[src/rtl/board_io_defs.sv]
// Shared board-I/O definitions: read-port address map, button-word layout and
// the default debounce interval used by the board input blocks.
package board_io_defs;

  localparam logic KEY_ADDR_SW  = 1'b0;
  localparam logic KEY_ADDR_BTN = 1'b1;

  localparam int KEY_PEND_LSB = 16;

  localparam int KEY_DEBOUNCE_CYCLES_DEFAULT = 1000000;

  // Button word: pending flags in the upper half, debounced levels in the lower half.
  function automatic logic [31:0] key_btn_word(input logic [15:0] pend, input logic [15:0] lvl);
    return (32'(pend) << KEY_PEND_LSB) | 32'(lvl);
  endfunction

endpackage

[src/rtl/debounce_cell.sv]
// One input bit: 2-flop synchroniser, stability counter and debounced level,
// plus a combinational pulse flagging the edge on which the level rises.
module debounce_cell #(
  parameter int DEBOUNCE_CYCLES = 1000000
) (
  input  logic clk_in,
  input  logic reset,
  input  logic raw,
  output logic stable,
  output logic rise
);

  localparam int              CW       = $clog2(DEBOUNCE_CYCLES);
  localparam logic [CW-1:0]   CNT_LAST = CW'(DEBOUNCE_CYCLES - 1);

  logic [1:0]    sync_q;
  logic          sync;
  logic [CW-1:0] cnt;

  assign sync = sync_q[1];

  // High on the edge where stable is about to go 0->1.
  assign rise = sync && !stable && (cnt == CNT_LAST);

  // NOTE: all state uses non-blocking assignments so every flop samples pre-edge values.
  always_ff @(posedge clk_in or negedge reset) begin
    if (!reset) begin
      sync_q <= '0;
      stable <= 1'b0;
      cnt    <= '0;
    end else begin
      sync_q <= {sync_q[0], raw};
      if (sync == stable) begin
        cnt <= '0;
      end else if (cnt == CNT_LAST) begin
        stable <= sync;
        cnt    <= '0;
      end else begin
        cnt <= cnt + 1'b1;
      end
    end
  end

endmodule

[src/rtl/board_key_reader.sv]
// Board switch/button reader: debounced levels, sticky clear-on-read button
// pending bits and a registered CPU read port. Optional irq with KEY_IRQ_EN.
module board_key_reader
  import board_io_defs::*;
#(
  parameter int DEBOUNCE_CYCLES = KEY_DEBOUNCE_CYCLES_DEFAULT,
  parameter int N_SW            = 16,
  parameter int N_BTN           = 5
) (
  input  logic             clk_in,
  input  logic             reset,
  input  logic [N_SW-1:0]  sw_raw,
  input  logic [N_BTN-1:0] btn_raw,
  input  logic             rd_en,
  input  logic             rd_addr,
`ifdef KEY_IRQ_EN
  output logic             irq,
`endif
  output logic [31:0]      rd_data,
  output logic             rd_valid
);

  logic [N_SW-1:0]  sw_stable;
  logic [N_SW-1:0]  sw_rise_unused;
  logic [N_BTN-1:0] btn_stable;
  logic [N_BTN-1:0] btn_rise;
  logic [N_BTN-1:0] pending;
  logic [31:0]      rd_word;
  logic             clear_rd;

  for (genvar i = 0; i < N_SW; i++) begin : g_sw
    debounce_cell #(.DEBOUNCE_CYCLES(DEBOUNCE_CYCLES)) u_cell (
      .clk_in (clk_in),
      .reset  (reset),
      .raw    (sw_raw[i]),
      .stable (sw_stable[i]),
      .rise   (sw_rise_unused[i])
    );
  end

  for (genvar i = 0; i < N_BTN; i++) begin : g_btn
    debounce_cell #(.DEBOUNCE_CYCLES(DEBOUNCE_CYCLES)) u_cell (
      .clk_in (clk_in),
      .reset  (reset),
      .raw    (btn_raw[i]),
      .stable (btn_stable[i]),
      .rise   (btn_rise[i])
    );
  end

  // NOTE: rd_word gets a default before the branch so no latch is inferred.
  always_comb begin
    rd_word = 32'(sw_stable);
    if (rd_addr == KEY_ADDR_BTN) begin
      rd_word = key_btn_word(16'(pending), 16'(btn_stable));
    end
  end

  assign clear_rd = rd_en && (rd_addr == KEY_ADDR_BTN);

  always_ff @(posedge clk_in or negedge reset) begin
    if (!reset) begin
      pending  <= '0;
      rd_data  <= '0;
      rd_valid <= 1'b0;
    end else begin
      rd_valid <= rd_en;
      if (rd_en) begin
        rd_data <= rd_word;
      end
      // A rise on the reading edge survives the clear; the CPU sees it next time.
      if (clear_rd) begin
        pending <= btn_rise;
      end else begin
        pending <= pending | btn_rise;
      end
    end
  end

`ifdef KEY_IRQ_EN
  always_ff @(posedge clk_in or negedge reset) begin
    if (!reset) begin
      irq <= 1'b0;
    end else begin
      irq <= |pending;
    end
  end
`endif

endmodule

[config.mk]
export PLATFORM = ihp-sg13g2
export DESIGN_NAME = board_key_reader
export DESIGN_NICKNAME = d
export VERILOG_FILES = /design/src/rtl/board_io_defs.sv /design/src/rtl/debounce_cell.sv /design/src/rtl/board_key_reader.sv
export SDC_FILE = /design/constraint.sdc
export NUM_CORES = 1
export LEC_CHECK = 0
export BUFFER_PORTS_ARGS = -buffer_cell sg13g2_buf_2
export CORE_ASPECT_RATIO = 0.8
export CORE_MARGIN = 20
export CORE_UTILIZATION = 51
export DETAILED_ROUTE_END_ITERATION = 10
export GPL_TIMING_DRIVEN = 0
export PLACE_DENSITY_LB_ADDON = 0.25
export SLEW_MARGIN = 5
export SYNTH_ARGS = -nofsm -noshare
export SYNTH_HDL_FRONTEND = slang
export SYNTH_SLANG_ARGS = --single-unit
[constraint.sdc]
create_clock -name clk_in -period 2.9 [get_ports clk_in]
set_input_delay 0.435 -clock clk_in [delete_from_list [all_inputs] [get_ports clk_in]]
set_output_delay 0.435 -clock clk_in [all_outputs]
set_load 0.02 [all_outputs]
==> out/metrics.yaml, run 1 <==
clock_power_share_pct: 37.7
tightest_slew_ps: 418
wl_metal2_mm: 39.8
setup_viol: 0
ant_nets: 0
p_switching_mw: 2.32
place_congestion: 0.464
cts_buffer_depth: 3
first_iter_violations: 878
hold_ws_ps: 191
cts_resized: 0
seq_area_frac_synth_pct: 52.5
cts_sinks: 510
h-tree-depth: 4
dp_slack_ps: 657
dieArea_sq_um: 120000
synth_cell_type_count: 32
fin_nets: 3068
grt_first_pass_wirelength_mm: 118
maxCapViolCount: 0
syn_avg_cell_area_sq_um: 17.3
sw_frac_of_total_pct: 14.3
max_freq_mhz: 557
cts_setup_buffers: 0
core_sq_um: 91600
drive_gt1_share_pct: 12.0
ys_warn_count: 1
cts.reportedPaths.clkPinSlew_ps: 20
wl_metal3_mm: 29.1
io_pins: 58
critPathArrivalTime_ps: 1930
wl_metal4_mm: 1.49
mostFrequentLayoutCells: "510 x dfrbpq_1, 385 x nor2_1, 355 x buf_1"
final_cells: 3042
placed_cells: 2960
worstPathRequired_ps: 3030
seqPwrFrac_pct: 59.7
grt_max_degree: 17
crit_path_end_kind: "asynchronous set/reset pin"
overflow: 0
peakVddDrop_mv: 5.97
clock-root-buffer: "buf_16"
ctsHoldBuffers: 0
cts_tree: "done"
via_count: 18700
portBuffers: 45
netlist_area_sq_um: 47600
firstDrtPassIters: 4
first_global_vias: 19400
intPower_mw: 13.8
ys_seq_elements: 510
cp-start-kind: "input port"
final_max_slew_viol_count: 0
r2r_end: "g_btn[1].u_cell.cnt[17]"
violations: "max-fanout violations"
worst_slack_ps: 1100
p_comb_share_pct: 2.6
whs_path_depth: 0
hold_start: "g_sw[6].u_cell.sync_q[0]"
track_usage_pct: 7.67
crit_type: "input port to asynchronous set/reset pin"
reg2reg_depth: 8
die_x_microns: 382
wl_per_cell_microns: 23.1
row_count: 71
drc_errors: 0
finalSetupTns_ps: 0
min_to: "g_sw[6].u_cell.sync_q[1]"
slew_headroom_pct: 83.3
fin_worst_skew_ps: 5.04
hold_viol_final: 0
num_antenna_cells: 0
fin_crit_ps: 1800
dpl.hpwl_mm: 51.5
die_h_microns: 313
drv_fanout: 1
r2r_start: "g_btn[1].u_cell.cnt[0]"
ff2ff_setup_slack_ps: 1330
totalWireLength_mm: 70.4
min_period_over_period_pct: 61.9
numCtsBuffers: 81
rsz0062_at_grt: "no"
floorplan.initialDensity_pct: 52.0
hp-class: "flip-flop to flip-flop"
cellPowerDensity_nw_per_um2: 305
clkLatencyLatePin_ps: 320
layout_commonest_cell: "dfrbpq_1"
area_growth_pct: 11.1
status: "finished with violations"
antenna_found_initial: 0
synthCells: 2748
taps: 0
p_total_mw: 16.1
path_max_fanout: 8
avgViaCountPerCell: 6.15
leakage_nw: 2720
## how the worst max path moves through the flow
stage | from | end | slack, ps | cells past startpoint
2_1_floorplan | g_btn[1].u_cell.cnt[0] | g_btn[1].u_cell.cnt[18] | 1690 | 7
3_3_place_gp | reset | g_sw[11].u_cell.cnt[8] | -4120 | 1
3_5_place_dp | reset | g_sw[8].u_cell.cnt[1] | 660 | 7
4_1_cts | reset | g_sw[8].u_cell.cnt[1] | 1030 | 7
5_1_grt | reset | g_sw[8].u_cell.cnt[1] | 900 | 7
6_report | reset | g_sw[8].u_cell.cnt[1] | 1100 | 7
## stage by stage
stage	util, %	instance area, sq um
2_1_floorplan	-	47700
3_3_place_gp	52.5	48100
3_5_place_dp	53.7	49200
4_1_cts	57.8	52900
5_1_grt	57.8	52900
6_report	57.8	52900
## power groups by stage
stage / sequential (mW) / combinational [mW] / clock (mW)
5_1_grt: 9.65 / 0.467 / 6.44
2_1_floorplan: 9.72 / 0.218 / 0
4_1_cts: 9.65 / 0.425 / 6.17
3_3_place_gp: 9.89 / 0.365 / 0
3_5_place_dp: 9.72 / 0.422 / 0
6_report: 9.65 / 0.419 / 6.08
## cell families (layout without fill, tap and decap cells)
logic type	count (synthesis)	count (layout)	share of synthesized area (%)
simple gates	1162	1162	22.9
buf+inv	528	812	9.15
flops	510	510	52.5
xor+xnor	341	341	10.4
compound gates	162	162	3.38
mux	44	44	1.68
other cells	1	11	0.0152
## critical path, stage by stage
cell   delay [ps]
buf_2          50
buf_1         220
buf_1         290
buf_1         220
buf_1         200
buf_1         240
buf_1         270
## registers in the layout, summed over array words and instances (netlist names)
| signal | flops |
|---|---|
| g_btn.u_cell.cnt | 100 |
| g_btn.u_cell.stable | 5 |
| g_btn.u_cell.sync_q | 10 |
| g_sw.u_cell.cnt | 320 |
| g_sw.u_cell.stable | 16 |
| g_sw.u_cell.sync_q | 32 |
| pending | 5 |
| rd_data | 21 |
| rd_valid | 1 |
## Yosys cell counts
library cell	number	area (sq um)
dfrbpq_1	510	25000
nor2_1	385	2790
xnor2_1	254	3690
buf_1	198	1440
buf_2	175	1590
nand2_1	122	885
nand4_1	121	1320
nor4_1	119	1300
inv_1	112	610
nand3_1	90	816
xor2_1	87	1260
nor3_1	84	762
a21oi_1	64	581
o21ai_1	63	572
or3_1	53	673
nand2b_1	46	417
mux2_1	44	798
or4_1	36	523
buf_4	32	464
and4_1	29	421
nor2b_1	21	191
nor4_2	20	435
a21o_1	19	241
and2_1	17	154
a221oi_1	11	160
buf_8	11	259
and3_1	9	114
or2_1	6	54.4
a22oi_1	5	54.2
nand3b_1	3	38.1
and3_2	1	12.7
tielo	1	7.26
## layer usage
layer	vias up	track usage (%)	part of all wire [%]
Metal3	280	11.6	41
Metal4	2	0.110	2.1
Metal2	8407	19.8	57
Metal5	-	0	0.0071
Metal1	10000	-	-
## cell type report
class,count,area (sq um)
fillers,4707,38700
tie cells,11,79.8
multi-input cells,1709,18300
flip-flops and latches,510,25000
clock inverters,1,7.26
repair buffers,202,1550
plain buffers,416,3750
inverters,112,610
clock buffers,81,3670
Note: power is estimated with default switching activity, not from simulation.
==> run 2: changes to the inputs <==
- ABC_AREA: not set -> 1
- clock period: 2.9 -> 1.6 ns (I/O delays scaled with it)
==> run 2 against run 1 <==
  * Wire length is 2.4% higher
  * Sequential share of layout area increased by 1.4 points
  * Largest cell class unchanged
  * Via count rose by 1.2%
  * The flow finishes with violations (max-fanout violations, negative setup slack)
  * Synthesized cell count down 11%
  * Clock skew up 1.3 ps
  * Power grew 81%
  * Highest routed layer unchanged
  * Critical path type is now flip-flop to flip-flop
  * Utilization grew 7.3 points
==> out/metrics.yaml, run 2 <==
largest_reg_flops: 320  # unchanged
ys_seq_elements: 510  # unchanged
via_count: 18900  # +1.2%
first_global_vias: 19000  # -1.9%
drc_errors: 0  # unchanged
wl_per_cell_microns: 22.1  # -4.5%
seq_area_frac_synth_pct: 60.5  # +8.0 points
track_usage_pct: 8.71  # +1.0 points
hp-class: "input port to flip-flop"
layout_commonest_cell: "buf_1"
floorplan.initialDensity_pct: 52.1  # +0.10 points
fin_crit_ps: 1750
ys_warn_count: 1  # unchanged
dp_slack_ps: -348  # -1010 ps
worstPathRequired_ps: 1780  # -1250 ps
fin_worst_skew_ps: 6.30  # +1.26 ps
cts_buffer_depth: 3  # unchanged
die_h_microns: 294  # -6.0%
wl_metal3_mm: 29.1  # -0.19%
die_x_microns: 358  # -6.2%
cts_tree: "done"
drv_fanout: 1  # unchanged
min_period_over_period_pct: 109
place_congestion: 0.468  # +0.88%
h-tree-depth: 4  # unchanged
placed_cells: 2609  # -12%
slew_headroom_pct: 84.9  # +1.5 points
dpl.hpwl_mm: 45.0  # -13%
synth_area_leaders: "dfrbpq_1 61%, nor2_1 8.2%, nor3_1 7.8%"
ant_nets: 0  # unchanged
fin_nets: 3289  # +7.2%
first_iter_violations: 810  # -7.7%
yosysTopAreaCellShare_pct: 60.5  # +8.0 points
row_count: 66  # -7.0%
firstDrtPassIters: 5  # +1
grt_first_pass_wirelength_mm: 116  # -2.0%
p_total_mw: 29.2  # +81%
cp-start-kind: "flip-flop"
hold_start: "rd_en"
numCtsBuffers: 81  # unchanged
io_pins: 58  # unchanged
finalSetupTns_ps: -1880  # -1880 ps
synth_cell_type_count: 27  # -16%
grt_max_degree: 17  # unchanged
hold_ws_ps: 52.8  # -138 ps
yosysMostFrequentCell: "dfrbpq_1"
final_util_pct: 65.0  # +7.3 points
dpl_cell_area_sq_um: 42600  # -13%
overflow: 0  # unchanged
area_growth_pct: 24.9
netlist_area_sq_um: 41300  # -13%
crit_type: "flip-flop to flip-flop"
totalWireLength_mm: 72.1  # +2.4%
status: "finished with violations"
core_sq_um: 79300  # -13%
final_cells: 3263  # +7.3%
setup_viol: 34  # +34
r2r_start: "g_sw[6].u_cell.cnt[0]"
clock-root-buffer: "buf_16"
cellPowerDensity_nw_per_um2: 567  # +86%
top_register: "g_sw.u_cell.cnt"
path_max_fanout: 3  # -5
maxCapViolCount: 0  # unchanged
wl_metal4_mm: 2.29  # +54%
max_freq_mhz: 573
wl_metal2_mm: 40.7  # +2.3%
antenna_found_initial: 0  # unchanged
critPathArrivalTime_ps: 1930  # about the same
worst_slack_ps: -147  # -1250 ps
yosysTopAreaCell: "dfrbpq_1"
rsz0062_at_grt: "yes"
num_antenna_cells: 0  # unchanged
fin_area_sq_um: 51600  # -2.5%
largest_registers: "g_sw.u_cell.cnt: 320 flops, g_btn.u_cell.cnt: 100 flops, g_sw.u_cell.sync_q: 32 flops"
clkLatencyLatePin_ps: 310  # about the same
syn_avg_cell_area_sq_um: 16.9  # -2.3%
avgViaCountPerCell: 5.80  # -5.7%
synthCells: 2440  # -11%
ys_top_cells_by_count: "510 x dfrbpq_1, 467 x nor2_1, 374 x inv_1, 353 x nor3_1, 193 x nand2_1"
tightest_slew_ps: 380  # -38.1 ps
cts.reportedPaths.clkPinSlew_ps: 20  # about the same
leakage_nw: 2070  # -24%
crit_path_start: "g_sw[6].u_cell.cnt[0]"
peakVddDrop_mv: 8.05  # +35%
final_max_slew_viol_count: 0  # unchanged
cts_sinks: 510  # unchanged
mostFrequentLayoutCells: "641 x buf_1, 459 x dfrbpq_1, 432 x nor2_1"
drive_gt1_share_pct: 17.4  # +5.3 points
portBuffers: 46  # +2.2%
violations: "max-fanout violations, negative setup slack"
taps: 0  # unchanged
crit_path_end_kind: "flip-flop"
dieArea_sq_um: 105000  # -12%
synth_ff_type: "dfrbpq_1"
hold_viol_final: 0  # unchanged
## run 2: cell count changes after synthesis, sizes merged, moves of 34 or more
cell   before  now
xnor2     254    5
nand2     122  236
nor4      139   30
xor2       87   16
or3        53    0
inv       112  374
nor3       84  435
or4        36    2
nand4     121   46
buf       416   40
a21oi      64    3
nor2      385  487
## run 2: cell type report
| type | count | area, sq um |
|---|---|---|
| buffer | 39 | 283 |
| clock inverter | 1 | 7.26 |
| timing repair buffer | 732 | 5810 |
| tie | 11 | 79.8 |
| inverter | 374 | 2120 |
| fill | 3728 | 27700 |
| sequential | 510 | 25100 |
| clock buffer | 81 | 3670 |
| multi-input combinational | 1515 | 14500 |
## run 2: worst paths after layout
check	slack, ps	to	depth (start not counted)
setup / recovery	-150	g_sw[6].u_cell.cnt[11]	18
setup reg to reg	-150	g_sw[6].u_cell.cnt[11]	18
hold reg to reg	190	g_sw[12].u_cell.sync_q[1]	0
min in group asynchronous	530	g_sw[5].u_cell.cnt[19]	3
max in group asynchronous	220	g_sw[3].u_cell.cnt[8]	7
hold / removal	50	rd_valid	1
## run 2: per-layer routing
metal	up-vias	global-route usage (%)	part of all wire, %
Metal1	9934	-	-
Metal2	8572	22.7	56
Metal3	424	13.0	40
Metal4	4	0.199	3.2
Metal5	-	0	0.033
## run 2: cell families after synthesis
group / count (synthesis) / synth area share, %
buffers and inverters: 414 / 5.63
flip-flops: 510 / 60.5
AO/OA/AOI/OAI: 56 / 1.23
multiplexers: 21 / 0.923
AND/OR/NAND/NOR: 1417 / 30.9
XOR/XNOR: 21 / 0.738
other: 1 / 0.0176
## run 2: worst max-delay path, stage by stage (launching register included)
cell      delay (ps)
dfrbpq_2         190
nand2_2           70
nor3_2            90
nand4_1          100
buf_2            110
nor3_2            90
nand3_1          170
buf_1            120
buf_1             60
buf_1             70
buf_1             70
buf_1             70
buf_1             60
buf_1             70
buf_1             70
buf_1             80
inv_2             30
nor2_1            40
nor3_2            60
## run 2: what timing repair did
action,in CTS,in global routing
hold buffers,21,0
setup buffers,517,181
hold endpoints to repair,21,0
endpoints found under the setup margin,111,243
gates resized for setup,81,172
pin swaps,210,232
cloned,0,0
## run 2: power by group
part	internal, mW	switching, mW
sequential	17.4	0.0625
clock	7.35	3.72
combinational	0.218	0.455
total	25.0	4.24
